### config.mk
export PLATFORM = asap7
export DESIGN_NAME = sd_cmd_framer
export DESIGN_NICKNAME = d
export VERILOG_FILES = /design/src/rtl/sd_pkg.sv /design/src/rtl/sd_crc7.sv /design/src/rtl/sd_cmd_framer.sv
export SDC_FILE = /design/constraint.sdc
export NUM_CORES = 1
export LEC_CHECK = 0
export ABC_AREA = 1
export BUFFER_PORTS_ARGS = -buffer_cell BUFx2_ASAP7_75t_R
export CAP_MARGIN = 20
export CORE_MARGIN = 1
export CORE_UTILIZATION = 25
export CORNER = TC
export CTS_CLUSTER_DIAMETER = 25
export DETAILED_ROUTE_END_ITERATION = 10
export GPL_TIMING_DRIVEN = 1
export SKIP_LAST_GASP = 1
export SYNTH_ARGS = -nofsm -noshare
export SYNTH_HDL_FRONTEND = slang
export SYNTH_SLANG_ARGS = --single-unit
### constraint.sdc
# times in ps, capacitances in fF
create_clock -name CLOCK50 -period 600 [get_ports CLOCK50]
set_input_delay 90 -clock CLOCK50 [delete_from_list [all_inputs] [get_ports CLOCK50]]
set_output_delay 90 -clock CLOCK50 [all_outputs]
set_load 5 [all_outputs]
### src/rtl/sd_pkg.sv
// Shared constants, state encoding and CRC7 step function for the SD command framer.
package sd_pkg;

  typedef enum logic [2:0] {
    ST_IDLE,
    ST_SEND,
    ST_SEND_WRX,
    ST_POLL,
    ST_POLL_WRX,
    ST_TRAIL,
    ST_TRAIL_WRX,
    ST_DONE
  } state_t;

  localparam logic [1:0]  START_BITS       = 2'b01;
  localparam logic [7:0]  FILL_BYTE        = 8'hFF;
  localparam logic [6:0]  CRC7_POLY        = 7'h09;
  localparam logic [7:0]  CRC_BYTE_CMD0    = 8'h95;
  localparam logic [7:0]  CRC_BYTE_CMD8    = 8'h87;
  localparam logic [7:0]  CRC_BYTE_DEFAULT = 8'h01;
  localparam int unsigned FRAME_LAST       = 5;

  // MSB-first CRC7 update over one byte.
  function automatic logic [6:0] crc7_byte(input logic [6:0] crc, input logic [7:0] data);
    logic [6:0] c;
    logic       fb;
    c = crc;
    for (int i = 7; i >= 0; i--) begin
      fb = data[i] ^ c[6];
      c  = {c[5:0], 1'b0} ^ (fb ? CRC7_POLY : 7'h00);
    end
    return c;
  endfunction

endpackage

### src/rtl/sd_crc7.sv
// Byte-serial CRC7 accumulator: combinational 8-bit step, registered result.
module sd_crc7
  import sd_pkg::*;
(
  input  logic       clk,
  input  logic       rst,
  input  logic       i_clr,
  input  logic       i_en,
  input  logic [7:0] i_data,
  output logic [6:0] o_crc
);

  logic [6:0] r_crc;
  logic [6:0] w_crc_next;

  always_comb w_crc_next = crc7_byte(r_crc, i_data);

  always_ff @(posedge clk or posedge rst) begin
    if (rst)        r_crc <= '0;
    else if (i_clr) r_crc <= '0;
    else if (i_en)  r_crc <= w_crc_next;
  end

  assign o_crc = r_crc;

endmodule

### src/rtl/sd_cmd_framer.sv
// SPI-mode SD command framer: sends the 6-byte command, polls for R1, sends Nrc fill.
// Build option SD_CMD_CRC7_EN: compute CRC7 on the fly instead of the fixed CMD0/CMD8 table.
module sd_cmd_framer
  import sd_pkg::*;
#(
  parameter int unsigned NCR_MAX     = 8,
  parameter int unsigned TRAIL_BYTES = 1
) (
  input  logic        CLOCK50,
  input  logic        RESET,
  input  logic        CMD_STB,
  input  logic [5:0]  CMD_IDX,
  input  logic [31:0] CMD_ARG,
  output logic        CMD_ACK,
  output logic        BUSY,
  output logic        RSP_STB,
  output logic [7:0]  RSP_DATA,
  output logic        RSP_TIMEOUT,
  output logic        TX_STB,
  output logic [7:0]  TX_DATA,
  input  logic        TX_ACK,
  input  logic        RX_STB,
  input  logic [7:0]  RX_DATA
);

  state_t      r_state,       w_state_n;
  logic [5:0]  r_cmd_idx,     w_cmd_idx_n;
  logic [31:0] r_cmd_arg,     w_cmd_arg_n;
  logic [2:0]  r_byte_idx,    w_byte_idx_n;
  logic [7:0]  r_poll_cnt,    w_poll_cnt_n;
  logic [3:0]  r_trail_cnt,   w_trail_cnt_n;
  logic        r_tx_stb,      w_tx_stb_n;
  logic [7:0]  r_tx_data,     w_tx_data_n;
  logic        r_cmd_ack,     w_cmd_ack_n;
  logic        r_busy,        w_busy_n;
  logic        r_rsp_stb,     w_rsp_stb_n;
  logic [7:0]  r_rsp_data,    w_rsp_data_n;
  logic        r_rsp_timeout, w_rsp_timeout_n;

  logic        w_crc_clr;
  logic        w_crc_en;
  logic [7:0]  w_crc_byte;
  logic [7:0]  w_tx_byte;
  logic        w_byte_done;
  logic        w_rsp_ready;
  logic        w_enter_done;
  logic [7:0]  w_poll_inc;
  logic [3:0]  w_trail_inc;

`ifdef SD_CMD_CRC7_EN
  logic [6:0] w_crc7;

  sd_crc7 u_crc7 (
    .clk    (CLOCK50),
    .rst    (RESET),
    .i_clr  (w_crc_clr),
    .i_en   (w_crc_en),
    .i_data (w_tx_byte),
    .o_crc  (w_crc7)
  );

  assign w_crc_byte = {w_crc7, 1'b1};
`else
  logic w_unused_crc;
  assign w_unused_crc = w_crc_clr ^ w_crc_en;

  // SPI mode ignores CRC after CMD8, so only CMD0/CMD8 need real values.
  always_comb begin
    w_crc_byte = CRC_BYTE_DEFAULT;
    if (r_cmd_idx == 6'd0)      w_crc_byte = CRC_BYTE_CMD0;
    else if (r_cmd_idx == 6'd8) w_crc_byte = CRC_BYTE_CMD8;
  end
`endif

  // Command frame byte selected by the current byte index.
  always_comb begin
    w_tx_byte = FILL_BYTE;
    case (r_byte_idx)
      3'd0:    w_tx_byte = {START_BITS, r_cmd_idx};
      3'd1:    w_tx_byte = r_cmd_arg[31:24];
      3'd2:    w_tx_byte = r_cmd_arg[23:16];
      3'd3:    w_tx_byte = r_cmd_arg[15:8];
      3'd4:    w_tx_byte = r_cmd_arg[7:0];
      3'd5:    w_tx_byte = w_crc_byte;
      default: w_tx_byte = FILL_BYTE;
    endcase
  end

  always_ff @(posedge CLOCK50 or posedge RESET) begin
    if (RESET) begin
      r_state       <= ST_IDLE;
      r_cmd_idx     <= '0;
      r_cmd_arg     <= '0;
      r_byte_idx    <= '0;
      r_poll_cnt    <= '0;
      r_trail_cnt   <= '0;
      r_tx_stb      <= 1'b0;
      r_tx_data     <= FILL_BYTE;
      r_cmd_ack     <= 1'b0;
      r_busy        <= 1'b0;
      r_rsp_stb     <= 1'b0;
      r_rsp_data    <= FILL_BYTE;
      r_rsp_timeout <= 1'b0;
    end else begin
      r_state       <= w_state_n;
      r_cmd_idx     <= w_cmd_idx_n;
      r_cmd_arg     <= w_cmd_arg_n;
      r_byte_idx    <= w_byte_idx_n;
      r_poll_cnt    <= w_poll_cnt_n;
      r_trail_cnt   <= w_trail_cnt_n;
      r_tx_stb      <= w_tx_stb_n;
      r_tx_data     <= w_tx_data_n;
      r_cmd_ack     <= w_cmd_ack_n;
      r_busy        <= w_busy_n;
      r_rsp_stb     <= w_rsp_stb_n;
      r_rsp_data    <= w_rsp_data_n;
      r_rsp_timeout <= w_rsp_timeout_n;
    end
  end

  always_comb begin
    w_state_n       = r_state;
    w_cmd_idx_n     = r_cmd_idx;
    w_cmd_arg_n     = r_cmd_arg;
    w_byte_idx_n    = r_byte_idx;
    w_poll_cnt_n    = r_poll_cnt;
    w_trail_cnt_n   = r_trail_cnt;
    w_tx_stb_n      = r_tx_stb;
    w_tx_data_n     = r_tx_data;
    w_cmd_ack_n     = 1'b0;
    w_busy_n        = r_busy;
    w_rsp_stb_n     = 1'b0;
    w_rsp_data_n    = r_rsp_data;
    w_rsp_timeout_n = r_rsp_timeout;
    w_crc_clr       = 1'b0;
    w_crc_en        = 1'b0;
    w_byte_done     = 1'b0;
    w_rsp_ready     = 1'b0;
    w_enter_done    = 1'b0;
    w_poll_inc      = (r_poll_cnt == 8'hFF) ? 8'hFF : r_poll_cnt + 8'd1;
    w_trail_inc     = r_trail_cnt + 4'd1;

    case (r_state)
      ST_IDLE: begin
        if (CMD_STB) begin
          w_cmd_idx_n     = CMD_IDX;
          w_cmd_arg_n     = CMD_ARG;
          w_byte_idx_n    = '0;
          w_poll_cnt_n    = '0;
          w_trail_cnt_n   = '0;
          w_rsp_timeout_n = 1'b0;
          w_cmd_ack_n     = 1'b1;
          w_busy_n        = 1'b1;
          w_crc_clr       = 1'b1;
          w_state_n       = ST_SEND;
        end
      end
      // Load a byte, then hold it until the controller acks.
      ST_SEND, ST_POLL, ST_TRAIL: begin
        if (!r_tx_stb) begin
          w_tx_stb_n  = 1'b1;
          w_tx_data_n = (r_state == ST_SEND) ? w_tx_byte : FILL_BYTE;
          w_crc_en    = (r_state == ST_SEND) && (r_byte_idx < 3'(FRAME_LAST));
        end else if (TX_ACK) begin
          w_tx_stb_n = 1'b0;
          if (RX_STB) w_byte_done = 1'b1;
          else if (r_state == ST_SEND) w_state_n = ST_SEND_WRX;
          else if (r_state == ST_POLL) w_state_n = ST_POLL_WRX;
          else                         w_state_n = ST_TRAIL_WRX;
        end
      end
      ST_SEND_WRX, ST_POLL_WRX, ST_TRAIL_WRX: w_byte_done = RX_STB;
      ST_DONE: w_state_n = ST_IDLE;
      default: w_state_n = ST_IDLE;
    endcase

    // Received byte completes the current transfer.
    if (w_byte_done) begin
      case (r_state)
        ST_SEND, ST_SEND_WRX: begin
          if (r_byte_idx == 3'(FRAME_LAST)) begin
            w_state_n = ST_POLL;
          end else begin
            w_byte_idx_n = r_byte_idx + 3'd1;
            w_state_n    = ST_SEND;
          end
        end
        ST_POLL, ST_POLL_WRX: begin
          if (!RX_DATA[7]) begin
            w_rsp_data_n    = RX_DATA;
            w_rsp_timeout_n = 1'b0;
            w_rsp_ready     = 1'b1;
          end else begin
            w_poll_cnt_n = w_poll_inc;
            if (w_poll_inc == 8'(NCR_MAX)) begin
              w_rsp_data_n    = FILL_BYTE;
              w_rsp_timeout_n = 1'b1;
              w_rsp_ready     = 1'b1;
            end else begin
              w_state_n = ST_POLL;
            end
          end
        end
        default: begin
          w_trail_cnt_n = w_trail_inc;
          if (w_trail_inc == 4'(TRAIL_BYTES)) w_enter_done = 1'b1;
          else                                w_state_n    = ST_TRAIL;
        end
      endcase
    end

    if (w_rsp_ready) begin
      if (TRAIL_BYTES == 0) w_enter_done = 1'b1;
      else                  w_state_n    = ST_TRAIL;
    end

    if (w_enter_done) begin
      w_state_n   = ST_DONE;
      w_rsp_stb_n = 1'b1;
      w_busy_n    = 1'b0;
    end
  end

  assign CMD_ACK     = r_cmd_ack;
  assign BUSY        = r_busy;
  assign RSP_STB     = r_rsp_stb;
  assign RSP_DATA    = r_rsp_data;
  assign RSP_TIMEOUT = r_rsp_timeout;
  assign TX_STB      = r_tx_stb;
  assign TX_DATA     = r_tx_data;

endmodule

### asap7_excerpts/config.mk
# Some lines of asap7/config.mk
# A value set with ?= is a default, which the design's own settings replace.
export DONT_USE_CELLS          = *x1p*_ASAP7* *xp*_ASAP7*
export DONT_USE_CELLS          += SDF* ICG*
export MIN_ROUTING_LAYER       ?= M2
export MIN_CLK_ROUTING_LAYER   ?= M4
export MAX_ROUTING_LAYER       ?= M7
### asap7_excerpts/tech.lef
# Some lines of asap7/lef/asap7_tech_1x_201209.lef
LAYER M1
  TYPE ROUTING ;
  DIRECTION VERTICAL ;
  PITCH 0.036 ;
  WIDTH 0.018 ;
END M1
LAYER M2
  TYPE ROUTING ;
  DIRECTION HORIZONTAL ;
  WIDTH 0.018 ;
  PITCH 0.045 0.036 ;
END M2
LAYER M3
  TYPE ROUTING ;
  DIRECTION VERTICAL ;
  PITCH 0.036 ;
  WIDTH 0.018 ;
END M3
LAYER M4
  TYPE ROUTING ;
  DIRECTION HORIZONTAL ;
  PITCH 0.048 ;
  WIDTH 0.024 ;
END M4
LAYER M5
  TYPE ROUTING ;
  DIRECTION VERTICAL ;
  PITCH 0.048 ;
  WIDTH 0.024 ;
END M5
LAYER M6
  TYPE ROUTING ;
  DIRECTION HORIZONTAL ;
  PITCH 0.064 ;
  WIDTH 0.032 ;
END M6
LAYER M7
  TYPE ROUTING ;
  DIRECTION VERTICAL ;
  PITCH 0.064 ;
  WIDTH 0.032 ;
  TYPE ROUTING ;
  DIRECTION VERTICAL ;
END M7
# Some lines of asap7/lef/asap7sc7p5t_28_R_1x_220121a.lef
SITE asap7sc7p5t
  CLASS CORE ;
  SIZE 0.054 BY 0.270 ;
END asap7sc7p5t
### asap7_excerpts/setRC.tcl
# Some lines of asap7/setRC.tcl
# kohm/um and fF/um, for estimates until the routed wires are extracted.
set_layer_rc -layer M2 -resistance 4.62311E-02 -capacitance 1.84542E-01
set_layer_rc -layer M3 -resistance 3.63251E-02 -capacitance 1.53955E-01
set_layer_rc -layer M4 -resistance 2.03083E-02 -capacitance 1.89434E-01
set_layer_rc -layer M5 -resistance 1.93005E-02 -capacitance 1.71593E-01
set_layer_rc -layer M6 -resistance 1.18619E-02 -capacitance 1.76146E-01
set_layer_rc -layer M7 -resistance 1.25311E-02 -capacitance 1.47030E-01
set_wire_rc -signal -resistance 3.23151E-02 -capacitance 1.73323E-01
set_wire_rc -clock -resistance 5.13971E-02 -capacitance 1.44549E-01
### asap7_excerpts/cells.lib
/* Excerpt of the cell library that the flow read, with its values unchanged. Cells: for some kinds
   of gate, the type with the most instances after synthesis of the first run. Some cells of the
   worst setup path after synthesis of the first run are included. Some of that path's arcs have
   their delay table, with only the index points near the path's slews and loads. All files have the
   units and conditions of the first. Other cells, attributes and tables are omitted. */
/* asap7/lib/NLDM/asap7sc7p5t_INVBUF_RVT_TT_nldm_220122.lib.gz */
library (asap7sc7p5t_INVBUF_RVT_TT_nldm_211120) {
  delay_model : table_lookup;
  capacitive_load_unit (1,ff);
  leakage_power_unit : "1pW";
  time_unit : "1ps";
  voltage_unit : "1V";
  nom_temperature : 25;
  nom_voltage : 0.7;
  operating_conditions (PVT_0P7V_25C) {
    process : 1;
    temperature : 25;
    voltage : 0.7;
  }
  cell (INVx1_ASAP7_75t_R) {
    area : 0.04374;
    leakage_power () {
      value : 51.1588;
    }
    pin (Y) {
      direction : output;
      function : "!A";
    }
    pin (A) {
      direction : input;
      capacitance : 0.619928;
    }
  }
}
/* asap7/lib/NLDM/asap7sc7p5t_OA_RVT_TT_nldm_211120.lib.gz */
library (asap7sc7p5t_OA_RVT_TT_nldm_211120) {
  lu_table_template (delay_template_7x7_x1) {
    variable_1 : input_net_transition;
    variable_2 : total_output_net_capacitance;
  }
  cell (OAI21x1_ASAP7_75t_R) {
    area : 0.11664;
    pin (Y) {
      direction : output;
      function : "(!A1 * !A2) + (!B)";
      timing () {
        related_pin : "A2";
        timing_sense : negative_unate;
        timing_type : combinational;
        cell_rise (delay_template_7x7_x1) {
          index_1 ("10, 20, 40, 80");
          index_2 ("0.72, 1.44, 2.88, 5.76, 11.52, 23.04");
          values ( \
            "11.6909, 14.5349, 20.1832, 31.3675, 53.6559, 98.1501", \
            "14.1583, 17.2087, 22.8561, 34.0502, 56.3046, 100.952", \
            "17.7709, 21.4119, 27.9083, 39.3948, 61.8334, 106.403", \
            "22.9054, 27.3503, 35.5232, 49.1045, 72.5953, 117.166" \
          );
        }
      }
    }
    pin (A1) {
      direction : input;
      capacitance : 1.1124;
    }
    pin (A2) {
      direction : input;
      capacitance : 0.952497;
    }
    pin (B) {
      direction : input;
      capacitance : 1.25069;
    }
  }
}
/* asap7/lib/NLDM/asap7sc7p5t_SEQ_RVT_TT_nldm_220123.lib */
library (asap7sc7p5t_SEQ_RVT_TT_nldm_220123) {
  cell (DFFASRHQNx1_ASAP7_75t_R) {
    area : 0.37908;
    leakage_power () {
      value : 288.555;
    }
    pin (QN) {
      direction : output;
      function : "IQN";
    }
    pin (CLK) {
      direction : input;
      capacitance : 0.462899;
    }
    pin (D) {
      direction : input;
      capacitance : 0.561679;
    }
    pin (RESETN) {
      direction : input;
      capacitance : 0.73979;
    }
    pin (SETN) {
      direction : input;
      capacitance : 1.07945;
    }
    ff (IQN,IQNN) {
      clear : "!SETN";
      clocked_on : "CLK";
      next_state : "!D";
      preset : "!RESETN";
    }
  }
}
/* asap7/lib/NLDM/asap7sc7p5t_SIMPLE_RVT_TT_nldm_211120.lib.gz */
library (asap7sc7p5t_SIMPLE_RVT_TT_nldm_211120) {
  lu_table_template (delay_template_7x7_x1) {
    variable_1 : input_net_transition;
    variable_2 : total_output_net_capacitance;
  }
  cell (NAND2x1_ASAP7_75t_R) {
    area : 0.08748;
    pin (Y) {
      direction : output;
      function : "(!A) + (!B)";
      timing () {
        related_pin : "A";
        timing_sense : negative_unate;
        timing_type : combinational;
        cell_rise (delay_template_7x7_x1) {
          index_1 ("5, 10");
          index_2 ("0.72, 1.44, 2.88");
          values ( \
            "10.3771, 13.3413, 19.1228", \
            "12.0925, 15.154, 20.9162" \
          );
        }
      }
    }
    pin (A) {
      direction : input;
      capacitance : 0.990183;
    }
    pin (B) {
      direction : input;
      capacitance : 0.990331;
    }
  }
  cell (NAND2x2_ASAP7_75t_R) {
    area : 0.1458;
    pin (Y) {
      direction : output;
      function : "(!A) + (!B)";
      timing () {
        related_pin : "B";
        timing_sense : negative_unate;
        timing_type : combinational;
        cell_rise (delay_template_7x7_x1) {
          index_1 ("10, 20, 40");
          index_2 ("5.76, 11.52");
          values ( \
            "19.2224, 30.8196", \
            "22.8014, 34.3481", \
            "30.0821, 42.0118" \
          );
        }
        cell_fall (delay_template_7x7_x1) {
          index_1 ("20, 40, 80, 160");
          index_2 ("2.88, 5.76");
          values ( \
            "13.2746, 17.8812", \
            "17.0663, 23.338", \
            "21.5632, 30.1308", \
            "26.8865, 38.7054" \
          );
        }
      }
    }
    pin (A) {
      direction : input;
      capacitance : 1.92205;
    }
    pin (B) {
      direction : input;
      capacitance : 2.03952;
    }
  }
  cell (NOR2x1_ASAP7_75t_R) {
    area : 0.08748;
    leakage_power () {
      value : 82.0628;
    }
    pin (Y) {
      direction : output;
      function : "(!A * !B)";
      timing () {
        related_pin : "A";
        timing_sense : negative_unate;
        timing_type : combinational;
        cell_fall (delay_template_7x7_x1) {
          index_1 ("10, 20, 40");
          index_2 ("0.72, 1.44");
          values ( \
            "10.4794, 12.9493", \
            "13.661, 16.4268", \
            "18.1092, 21.9899" \
          );
        }
      }
    }
    pin (A) {
      direction : input;
      capacitance : 1.00136;
    }
    pin (B) {
      direction : input;
      capacitance : 1.01718;
    }
  }
  cell (NOR2x2_ASAP7_75t_R) {
    area : 0.1458;
    pin (Y) {
      direction : output;
      function : "(!A * !B)";
      timing () {
        related_pin : "B";
        timing_sense : negative_unate;
        timing_type : combinational;
        cell_fall (delay_template_7x7_x1) {
          index_1 ("40, 80, 160");
          index_2 ("2.88, 5.76, 11.52");
          values ( \
            "19.7415, 26.3428, 36.6075", \
            "26.1443, 35.2838, 48.8873", \
            "35.0518, 47.4939, 66.1956" \
          );
        }
      }
    }
    pin (A) {
      direction : input;
      capacitance : 1.93079;
    }
    pin (B) {
      direction : input;
      capacitance : 2.05083;
    }
  }
}
# Word level (Yosys, flattened, before mapping)

Index checks and enable logic that the tools add are counted.

Input port bits: 51
Logic and storage cells: 109
Output and inout bits: 21
Flip-flop bits (word level): 77

Bitwise gates (word level): 1
Multiplexer cells: 61
$add $sub $neg: 3
Reductions and logical operators: 14
Eq/ne operators: 17

Operators with widths:

| cell                                          | number |
|---|---|
| 2-to-1 mux 8 bit                              | 11 |
| 2-to-1 mux 3 bit                              | 16 |
| one-hot mux 8 bit (6 select lines)            | 1 |
| 2-to-1 mux 1 bit                              | 24 |
| == test 3 bit, second input constant          | 6 |
| 2-to-1 mux 4 bit                              | 4 |
| == test 3 x 2 -> 1 bit, second input constant | 4 |
| one-hot mux 3 bit (3 select lines)            | 1 |
| adder 8 x 1 -> 8 bit, second input constant   | 1 |
| == test 8 x 4 -> 1 bit, second input constant | 1 |
| == test 8 bit, second input constant          | 1 |
| == test 3 x 1 -> 1 bit, second input constant | 2 |
| == test 6 x 4 -> 1 bit, second input constant | 1 |
| zero test 3 bit                               | 2 |
| zero test 6 bit                               | 1 |
| one-hot mux 3 bit (2 select lines)            | 1 |
| AND reduction 2 bit                           | 3 |
| OR reduction 3 bit                            | 2 |
| adder 4 x 1 -> 4 bit, second input constant   | 1 |
| == test 4 x 1 -> 1 bit, second input constant | 1 |
| 2-to-1 mux 2 bit                              | 2 |
| nonzero test 2 bit                            | 2 |
| OR reduction 2 bit                            | 2 |
| OR reduction 4 bit                            | 1 |
| 5 further kinds                               | 5 |

# Logic depth before layout (Yosys ltp)

Gate-level depths: netlist of the first run.

Word-level depth: 13
Depth in mapped cells: 9
Gate-level depth less buffers: 9

# Worst setup path after synthesis of the first run

Ideal clock, no wire load.

Path kind: input port to flip-flop
From: input TX_ACK
To: register r_poll_cnt[4]
Path slack: 302.3 ps
Required time: 571.9 ps
Stages: 7
Library setup time: 28.1 ps
Data arrival time: 269.6 ps
Cells stage by stage: NAND2x1 > NOR2x1 > OAI21x1 > NOR2x2 > NAND2x2 > NAND2x2 > OAI21x1

Word-level cells in the longest chain between the ends: 4

Ends and longest elaborated chain:

| item                               | line                 | RTL |
|---|---|---|
| from (decl)                        | sd_cmd_framer.sv:21  | `input logic TX_ACK,` |
| 2-to-1 mux 1 bit                   | sd_cmd_framer.sv:164 | `end else if (TX_ACK) begin` |
| 2-to-1 mux 1 bit                   | sd_cmd_framer.sv:160 | `if (!r_tx_stb) begin` |
| one-hot mux 1 bit (2 select lines) | sd_cmd_framer.sv:143 | `case (r_state)` |
| 2-to-1 mux 8 bit                   | sd_cmd_framer.sv:178 | `if (w_byte_done) begin` |
| net w_poll_cnt_n[4]                | sd_cmd_framer.sv:30  | `logic [7:0] r_poll_cnt, w_poll_cnt_n;` |
| to (signal assigned)               | sd_cmd_framer.sv:109 | `r_poll_cnt <= w_poll_cnt_n;` |
| to (decl)                          | sd_cmd_framer.sv:30  |  |

The timed path passes the listed nets, and every way through them passes these cells.
A chain may end at the register's enable or synchronous reset.

# Worst setup path in the final report of the first run

From: register r_state[2]
To: register r_tx_data[2] (netlist: TX_DATA[2])

Word-level cells in the longest chain between the ends: 3
Elaborated cells between the ends (all ways): 6

Ends and longest elaborated chain:

| item                                           | line                                       | RTL |
|---|---|---|
| from (decl)                                    | sd_cmd_framer.sv:26                        | `state_t r_state, w_state_n;` |
| from (signal assigned)                         | sd_cmd_framer.sv:105                       | `r_state <= w_state_n;` |
| == test 3 x 1 -> 1 bit (tied with other cells) | sd_cmd_framer.sv:143, sd_cmd_framer.sv:162 |  |
| OR reduction 3 bit                             | sd_cmd_framer.sv:143                       |  |
| AND reduction 2 bit (no source line)           | n/a                                        |  |
| to (signal assigned)                           | sd_cmd_framer.sv:112                       | `r_tx_data <= w_tx_data_n;` |
| to (decl)                                      | sd_cmd_framer.sv:33                        | `logic [7:0] r_tx_data, w_tx_data_n;` |

Several ways; a longest one is shown, not always the timed one.

# Cells and area after synthesis of the first run, for the excerpt's cell types

Instances and area:

| library cell                  | number | area (um^2) |
|---|---|---|
| NOR2x1                        | 78     | 6.823 |
| DFFASRHQNx1                   | 77     | 29.189 |
| INVx1                         | 66     | 2.887 |
| NAND2x1                       | 28     | 2.449 |
| OAI21x1                       | 21     | 2.449 |
| NAND2x2                       | 4      | 0.583 |
| NOR2x2                        | 1      | 0.146 |
| types not in the excerpt (24) | 171    | 17.963 |
| total                         | 446    | 62.490 |

# Worst setup path after synthesis of the first run, arc by arc

Ideal clock, no wire load.

Path kind: input port to flip-flop
Arrival at the input port: 90.0 ps

Arcs:

| library cell | timing arc | edge in and out | slew at the input (ps) | fanout | load capacitance (fF) | cell delay (ps) | output arrival (ps) |
|---|---|---|---|---|---|---|---|
| NAND2x1      | A->Y       | fall->rise      | 0.0                    | 4      | 2.67                  | 16.5            | 106.5 |
| NOR2x1       | A->Y       | rise->fall      | 30.1                   | 1      | 0.95                  | 17.0            | 123.5 |
| OAI21x1      | A2->Y      | fall->rise      | 16.8                   | 8      | 8.90                  | 45.3            | 168.8 |
| NOR2x2       | B->Y       | rise->fall      | 82.8                   | 3      | 5.03                  | 33.4            | 202.2 |
| NAND2x2      | B->Y       | fall->rise      | 36.3                   | 7      | 8.18                  | 33.7            | 235.9 |
| NAND2x2      | B->Y       | rise->fall      | 44.0                   | 4      | 3.81                  | 19.6            | 255.5 |
| OAI21x1      | A2->Y      | fall->rise      | 23.3                   | 1      | 0.56                  | 14.1            | 269.6 |

Data arrival time: 269.6 ps
Required time: 571.9 ps
Path slack: 302.3 ps

==> summary.txt, run 1 <==
Die
  • Die X: approximately 18 microns
  • Initial Util: 0.2531
  • Die area: approximately 320 sq um
  • # rows: 58
  • Die H: 17.81 microns
  • I/O Pins: 72
  • Core footprint: approximately 250 sq um

Clock tree
  • H-tree lvl count: 3
  • CTS Hold Bufs: 0
  • Setup bufs post-CTS: 0
  • Clk root buf: BUFx4
  • Post-CTS Resized: 0
  • TritonCTS Buffers: 9
  • CTS tree: done
  • Worst-Skew Late Latency: 64 ps
  • Clock net sink count: 77
  • Worst-path clk slew: 25 ps
  • Longest Clk Path Bufs: 2

Layout
  • Fill cell total of the finished layout: 1220
  • Layout Utilization: 0.3027
  • Nets: about 640
  • Area growth, synth to finish: 19.62%
  • Storage element area: 29.19 sq um
  • Layout cell share with drive strength beyond 1: 0.2159
  • N_diodes: 0
  • Multi-input logic area: 28.64 sq um

Drt
  • Antenna-violating nets left: 0
  • Vias: 4224
  • DR vias/cell: 5.958
  • Iter 0 DRT Violations: 160
  • Router iterations before antenna repair: 4
  • Routed WL: between 1000 and 1500 microns
  • DR WL/cell: 1.815 microns
  • DRC Markers: 0

STA
  • Final setup violation count: 0
  • Worst-Margin Slew: 156.1 ps
  • Period utilisation layout: 0.5951
  • Tmin final: 357.1 ps
  • Max_slew headroom: 0.5123
  • RSZ-0062 raised after global routing: false
  • Slew Viols, Final: 0
  • Hold Vio Cnt, Final: 0
  • Max Freq: 2801 MHz
  • Setup TNS: 0 ps
  • Worst Skew: 4.170 ps

Yosys
  • Yosys synthesis warning count: 1
  • Top-area cell type share of the netlist area: 0.4671
  • Syn_area_per_cell: 0.1401 sq um
  • Cells after Synth: 446
  • Seq cells post-synth: 77
  • Synth cell types: 31
  • Ys async rst share: 1.000
  • Biggest area consumer among synthesized cells: DFFASRHQNx1
  • Mapped Area: around 62 sq um
  • Register area share after synthesis: 0.4671
  • Top_reg_cell synth: DFFASRHQNx1
  • Top cells by area, synth: DFFASRHQNx1, NOR2x1, AO21x1

Power and ir drop
  • Switch share: 0.4384
  • Tot Pwr: just under 800 uW
  • VDD IR-drop max: 2.503 mV
  • P_leak: roughly 0.047 uW
  • Internal: 445.9 uW
  • Pwr/cell area: 10620 nW/um^2
  • Logic gate share of total power: 0.478
  • Register share of total power: 0.407
  • Clock power frac: 0.115
  • Net switching power figure: about 350 uW

Setup path
  • Worst Path Arrival: roughly 400 ps
  • Critical-path maximum fanout: 12
  • Crit. End Element: flop
  • Cell Chain, Critical Path: INVx1, AOI21x1, NAND2x1, INVx1, OAI21x1, NOR3x1, AOI22x1
  • Crit Path Category: flop to flop
  • CP Launch Type: flop
  • Most Frequent Cell on Critical Path: INVx1
  • Critical path's slowest cell: DFFASRHQNx1
  • R2R depth: 7
  • Required @ worst endpoint: 645 ps
  • CP peak stage delay: between 90 and 100 ps

Placement
  • PortBufs: 71
  • DP HPWL: 996.7 microns
  • GP Congestion: 0.5494

Outcome
  • Status: finished, final reports clean

Hold path
  • Hold Path Class: input pin to flop
  • Worst hold path depth: 3

Global routing
  • Remaining global-route overflow: 0
  • Vias in the first global route: 4026
  • First-pass GRT wire length: approximately 2100 microns
  • Total track usage: 0.05073
  • Pin count of the biggest net entering global routing: 74

Flow run
  • Max Cap Viol: 0
==> layer usage <==
layer  wire length [microns]  track usage  part of all wire  vias up
M1                         -            -                 -     1640
M7                         0            0                 0        -
M2                       545       0.1231              0.42     2335
M5                        54      0.02110             0.042        0
M6                         0            0                 0        0
M4                        91      0.01381             0.071       57
M3                       596      0.09249              0.46      192
==> state kept, by name, indices dropped and copies added (netlist names) <==
name / cells
TX_STB: 1
RSP_TIMEOUT: 1
r_cmd_idx: 6
RSP_STB: 1
r_cmd_arg: 32
BUSY: 1
r_byte_idx: 3
TX_DATA: 8
r_state: 3
RSP_DATA: 8
r_poll_cnt: 8
CMD_ACK: 1
r_trail_cnt: 4
==> power by group through the flow <==
stage / clock network (uW) / logic, uW / registers (uW)
after global placement: 0 / 379 / 328
after floorplan: 0 / 357 / 300
after global routing: 98.3 / 401 / 330
after CTS: 93.4 / 382 / 324
final: 91.5 / 379 / 323
after detailed placement: 0 / 381 / 329
==> cells in the mapped netlist (all sizes together) (4+ instances only) <==
master,number
AND2,12
AND3,9
AO21,45
AOI21,25
AOI22,8
BUF,17
DFFASRHQN,77
INV,70
NAND2,32
NAND3,4
NOR2,79
NOR3,6
OA21,13
OAI21,21
OR3,7
==> cell usage in the layout (no fill, tap or decap), types with 7 or more instances in the layout <==
cell type,instances
AND2x2,11
AND3x1,9
AO21x1,45
AOI21x1,25
AOI22x1,8
BUFx2,72
BUFx4,9
DFFASRHQNx1,77
INVx1,65
NAND2x1,28
NOR2x1,78
OA21x2,13
OAI21x1,21
OR3x1,7
TIEHIx1,77
==> kinds of logic after synthesis <==
kind of cell / Yosys count / share of synthesized area
and+or+nand+nor: 155 / 0.2357
AOI/OAI and AO/OA: 122 / 0.2123
buffers and inverters: 87 / 0.07396
DFF: 77 / 0.4671
xor gates and xnor gates: 4 / 0.01027
other: 1 / 0.0007000
==> per-stage QoR <==
| stage | std cells | hold slack, ps | instance area [sq um] | worst slack, ps |
|---|---|---|---|---|
| after floorplan | 522 | 56.03 | 65.81 | 189.8 |
| after global placement | 695 | 57.54 | 73.29 | 246.4 |
| after detailed placement | 695 | 58.10 | 73.29 | 248.1 |
| after CTS | 709 | 39.59 | 74.75 | 245.8 |
| after global routing | 709 | 37.28 | 74.75 | 227.6 |
| final | 709 | 42.54 | 74.75 | 242.9 |
==> final cells by class <==
type / instances / share of cell area
clock buffers: 11 / 0.01599
clock inverters: 3 / 0.003511
inverters: 70 / 0.04232
multi-input cells: 281 / 0.3831
flip-flops and latches: 77 / 0.3905
well taps: 116 / 0.04525
tie cells: 77 / 0.04506
repair buffers: 74 / 0.07431
==> worst paths after layout <==
kind                                       to  slack [ps]         from
min in group asynchronous       r_cmd_arg[25]          50        RESET
worst max-delay path               TX_DATA[2]         243   r_state[2]
worst min register to register    RSP_DATA[2]          56  RSP_DATA[2]
worst max register to register     TX_DATA[2]         243   r_state[2]
max in group asynchronous          TX_DATA[0]         426        RESET
worst min-delay path              RSP_DATA[2]          43   RX_DATA[2]
==> critical path, delay by kind of cell (launching register included) <==
family,cells,cell delay [ps]
compound gates,3,65
flops,1,97
buf+inv,2,81
simple gates,2,89
No activity file was read; power rests on OpenSTA's default activity.
==> run 2: changes to the inputs <==
==> constraint.sdc (replaced) <==
# times in ps, capacitances in fF
create_clock -name CLOCK50 -period 350 [get_ports CLOCK50]
set_input_delay 52.5 -clock CLOCK50 [delete_from_list [all_inputs] [get_ports CLOCK50]]
set_output_delay 52.5 -clock CLOCK50 [all_outputs]
set_load 5 [all_outputs]
==> summary.txt, run 2 (synthesis gave the netlist of run 1 again) <==
Global routing
  • Total track usage: 0.05027
  • First-pass GRT wire length: roughly 2000 microns
  • Pin count of the biggest net entering global routing: 79
  • Vias in the first global route: between 3000 and 4000
  • Remaining global-route overflow: 0

Drt
  • DR vias/cell: 5.893
  • Routed WL: 1290 microns
  • DR WL/cell: 1.762 microns
  • DRC Markers: 0
  • WL M3: 594 microns
  • Router iterations before antenna repair: 2
  • Top routing layer in use: M5
  • M4 wire len: approximately 97 microns
  • Iter 0 DRT Violations: ~130
  • Vias: 4314
  • Wl on M2: around 550 microns
  • Antenna-violating nets left: 0

Placement
  • DP HPWL: 1020 microns
  • Pre-CTS WS: 28.54 ps
  • GP Congestion: 0.5631
  • PortBufs: 71

Clock tree
  • Worst-Skew Late Latency: 65 ps
  • Clk root buf: BUFx4
  • Worst-path clk slew: approximately 26 ps
  • Longest Clk Path Bufs: 2
  • TritonCTS Buffers: 9
  • H-tree lvl count: 3
  • CTS tree: done
  • Clock net sink count: between 70 and 80
  • Setup bufs post-CTS: 0

Setup path
  • Crit. End Element: flop
  • CP peak stage delay: 98 ps
  • CP Launch Type: flop
  • Delay-heaviest family, CP: flip-flops
  • Critical-path maximum fanout: 8
  • Crit Path Category: flop to flop
  • Crit path buf inv count: 1
  • Worst Path Arrival: 366 ps
  • Critical path's slowest cell: DFFASRHQNx1
  • Required @ worst endpoint: approximately 390 ps
  • Cell Chain, Critical Path: INVx1, AOI21x1, NAND2x1, AOI21x1, NAND2x1, NOR2x1, OAI21x1, OAI21x1

Die
  • # rows: 58
  • Core footprint: around 250 sq um
  • Die area: 317.2 sq um
  • Initial Util: 0.2531
  • Die X: 17.81 microns
  • Die H: around 18 microns
  • I/O Pins: between 70 and 80

STA
  • Max Freq: 3104 MHz
  • Setup TNS: 0 ps
  • Worst Skew: 4.477 ps
  • Hold Vio Cnt, Final: 0
  • Period utilisation layout: 0.9205
  • Tmin final: 322.2 ps
  • Setup ws final: ~28 ps
  • Max_slew headroom: 0.4299
  • Hold_ws: around 4.2 ps
  • Worst-Margin Slew: approximately 180 ps
  • Final setup violation count: 0
  • RSZ-0062 raised after global routing: false
  • Slew Viols, Final: 0

Outcome
  • Status: finished, final reports clean

Flow run
  • Max Cap Viol: 0

Layout
  • Largest Register: r_cmd_arg
  • Largest register FFs: 32
  • Nets: 663
  • Most frequent cells in the layout: BUFx2, NOR2x1, DFFASRHQNx1, TIEHIx1, INVx1
  • Fill cell total of the finished layout: 1198
  • N_diodes: 0
  • Most common library cell in the layout ignoring fill and taps: BUFx2
  • Area growth, synth to finish: 22.86%
  • Layout cell share with drive strength beyond 1: 0.2451

Power and ir drop
  • P_leak: 0.04961 uW
  • VDD IR-drop max: 2.937 mV
  • Tot Pwr: approximately 1400 uW
  • Pwr/cell area: 18060 nW/um^2

Hold path
  • Hold Path Class: input pin to flop
run 2: cell count changes in the layout (fill, tap and decap cells not counted):
cell	change
INVx4	+1
BUFx6f	-1
BUFx2	+14
BUFx10	+2
INVx3	-1
BUFx3	+7
INVx6	+1
run 2: cell type report:
| cell class | instances | area [sq um] | share of cell area |
|---|---|---|---|
| Tap cell | 116 | 3.383 | 0.04406 |
| Multi-Input combinational cell | 281 | 28.64 | 0.3730 |
| Inverter | 70 | 3.164 | 0.04121 |
| Sequential cell | 77 | 29.19 | 0.3802 |
| Clock inverter | 4 | 0.3937 | 0.005127 |
| Timing Repair Buffer | 96 | 7.450 | 0.09704 |
| Clock buffer | 11 | 1.196 | 0.01557 |
| Tie cell | 77 | 3.368 | 0.04387 |
run 2: routing by layer:
layer,vias up,GRT usage
M1,1685,-
M2,2386,0.1228
M3,187,0.09071
M4,56,0.01698
M5,0,0.01769
M6,0,0
M7,-,0
run 2: repair_timing:
item | in CTS | in global routing
hold buffers | 0 | 14
hold endpoints to repair | 0 | 14
setup endpoints to repair | 0 | 0
gates resized for setup | 0 | 0
run 2: stage by stage:
stage,std cells,area (sq um),util
6_report,732,76.78,0.3109
4_1_cts,718,75.76,0.3068
3_3_place_gp,703,74.17,0.3004
2_1_floorplan,522,65.83,-
3_5_place_dp,703,74.17,0.3004
5_1_grt,732,76.78,0.3109
run 2: worst register-to-register path: stages (launching register included):
cell and delay (ps):
DFFASRHQNx1 98, INVx1 41, AOI21x1 31, NAND2x1 18
AOI21x1 24, NAND2x1 23, NOR2x1 34, OAI21x1 22
OAI21x1 11
run 2: worst paths after layout:
| path | from | to | slack [ps] | depth (start not counted) |
|---|---|---|---|---|
| setup / recovery | r_state[2] | r_poll_cnt[1] | 28 | 8 |
| hold / removal | CMD_ARG[2] | r_cmd_arg[2] | 4 | 2 |
| setup reg to reg | r_state[2] | r_poll_cnt[1] | 28 | 8 |
| hold reg to reg | RSP_DATA[2] | RSP_DATA[2] | 57 | 1 |
| max in group asynchronous | RESET | RSP_DATA[7] | 244 | 3 |
| min in group asynchronous | RESET | r_poll_cnt[2] | 5 | 2 |
run 2: report_power, final:
group          switching, uW  internal [uW]  total (uW)  leakage [uW]
logic                    391            293         684        0.0344
clock network           96.4           67.6         164       0.00194
registers                118            421         539        0.0133
total                    605            781        1390        0.0496
==> run 3: changes to the inputs <==
--- a/config.mk
+++ b/config.mk
@@ -9,11 +9,12 @@
 export BUFFER_PORTS_ARGS = -buffer_cell BUFx2_ASAP7_75t_R
 export CAP_MARGIN = 20
 export CORE_MARGIN = 1
-export CORE_UTILIZATION = 25
+export CORE_UTILIZATION = 58
 export CORNER = TC
 export CTS_CLUSTER_DIAMETER = 25
 export DETAILED_ROUTE_END_ITERATION = 10
 export GPL_TIMING_DRIVEN = 1
+export PLACE_DENSITY = 0.82
 export SKIP_LAST_GASP = 1
 export SYNTH_ARGS = -nofsm -noshare
 export SYNTH_HDL_FRONTEND = slang
==> summary.txt, run 3 (synthesis gave the netlist of run 1 again) <==
Clock tree
  • Setup bufs post-CTS: 0
  • CTS tree: done
  • CTS Hold Bufs: 46
  • TritonCTS Buffers: 9
  • Worst-path clk slew: between 30 and 40 ps
  • Clock net sink count: 77
  • Longest Clk Path Bufs: 2
  • H-tree lvl count: 3
  • Clk root buf: BUFx2
  • Worst-Skew Late Latency: 67 ps
  • Post-CTS Resized: 0

STA
  • Setup ws final: 19.51 ps
  • Period utilisation layout: 0.9443
  • Hold Vio Cnt, Final: 0
  • RSZ-0062 raised after global routing: false
  • Final setup violation count: 0
  • Max_slew headroom: 0.6016
  • Worst Skew: 6.307 ps
  • Tmin final: about 330 ps
  • Max Freq: between 3000 and 4000 MHz
  • Worst-Margin Slew: approximately 130 ps
  • Slew Viols, Final: 0
  • Setup TNS: 0 ps

Layout
  • Most frequent cells in the layout: BUFx2, NOR2x1, DFFASRHQNx1, TIEHIx1, INVx1
  • Storage element area: 29.19 sq um
  • Multi-input logic area: 28.64 sq um
  • N_diodes: 0
  • Fill cell total of the finished layout: ~530
  • Most common library cell in the layout ignoring fill and taps: BUFx2
  • Area growth, synth to finish: 25.01%
  • Non-Filler Instances: 726
  • Largest register FFs: 32
  • Layout cell share with drive strength beyond 1: 0.2846
  • Largest Register: r_cmd_arg
  • Layout Utilization: 0.7382
  • Nets: 696

Power and ir drop
  • P_leak: 0.05233 uW
  • Pwr/cell area: 17840 nW/um^2
  • VDD IR-drop max: 8.951 mV

Drt
  • DR WL/cell: 1.654 microns
  • Antenna-violating nets left: 0
  • Iter 0 DRT Violations: 157
  • Vias: 4435
  • DRC Markers: 0
  • Routed WL: 1201 microns
  • Router iterations before antenna repair: 4
  • DR vias/cell: 6.109

Die
  • Initial Util: 0.5905
  • Die H: 12.38 microns
  • Die area: 153.2 sq um
  • Core footprint: roughly 110 sq um
  • Die X: 12.38 microns
  • # rows: 38
  • I/O Pins: 72

Global routing
  • Total track usage: 0.1020
  • First-pass GRT wire length: 2007 microns
  • Vias in the first global route: 4315
  • Pin count of the biggest net entering global routing: 82
  • Remaining global-route overflow: 0

Setup path
  • Crit Path Category: flop to flop
  • Critical path's slowest cell: DFFASRHQNx1
  • Most Frequent Cell on Critical Path: NAND2x2
  • Crit path buf inv count: 1
  • Worst Path Arrival: 376 ps
  • Critical-path maximum fanout: 8
  • Cell Chain, Critical Path: INVx1, NOR3x1, NOR2x1, NOR2x2, NAND2x2, NAND2x2, OAI21x1
  • CP peak stage delay: 102 ps
  • Delay-heaviest family, CP: simple AND/OR/NAND/NOR gates
  • CP Launch Type: flop
  • Required @ worst endpoint: 395 ps
  • Crit. End Element: flop

Placement
  • GP Congestion: 0.6133
  • DP Cell Count: 664
  • PortBufs: 71
  • DP HPWL: about 910 microns
  • Pre-CTS WS: 25.92 ps

Outcome
  • Status: finished, final reports clean

Flow run
  • Max Cap Viol: 0

Hold path
  • Hold Path Class: input pin to flop
run 3: stage by stage:
stage / cell area, sq um / hold WS, ps / total power, uW
floorplan: 65.83 / 56.03 / 1126
global placement: 73.21 / 57.72 / 1219
detailed placement: 73.21 / 58.45 / 1233
CTS: 78.12 / 11.98 / 1392
global route: 78.12 / 7.767 / 1444
finish: 78.12 / 13.31 / 1393
run 3: final timing paths:
| path | from | end | slack, ps | cells after the start |
|---|---|---|---|---|
| hold reg to reg | RSP_DATA[0] | RSP_DATA[0] | 55 | 1 |
| setup / recovery | r_state[2] | r_poll_cnt[4] | 20 | 7 |
| hold / removal | RX_DATA[7] | r_state[1] | 13 | 3 |
| max in group asynchronous | RESET | RSP_DATA[7] | 227 | 4 |
| min in group asynchronous | RESET | r_cmd_arg[22] | 16 | 3 |
| setup reg to reg | r_state[2] | r_poll_cnt[4] | 20 | 7 |
run 3: where the power goes:
part           switching, uW  internal (uW)
Sequential               123            419
Combinational            392            302
Clock                   94.5           62.5
Total                    609            784
run 3: final cells by class:
type | instances | area share
multi-input cells | 281 | 0.3666
inverters | 70 | 0.04050
well taps | 76 | 0.02837
flip-flops and latches | 77 | 0.3736
clock inverters | 4 | 0.004479
repair buffers | 129 | 0.1278
tie cells | 77 | 0.04311
clock buffers | 12 | 0.01549
run 3: layer usage:
metal / track usage / vias up / wire length (microns)
M1: - / 1752 / -
M2: 0.2470 / 2336 / 445
M3: 0.1904 / 295 / 557
M4: 0.03211 / 52 / 151
M5: 0.03647 / 0 / 47
M6: 0 / 0 / 0
M7: 0 / - / 0
run 3: worst register-to-register path, stage by stage (launching register included):
cell         delay (ps)
DFFASRHQNx1         102
INVx1                45
NOR3x1               22
NOR2x1               37
NOR2x2               31
NAND2x2              35
NAND2x2              22
OAI21x1              16
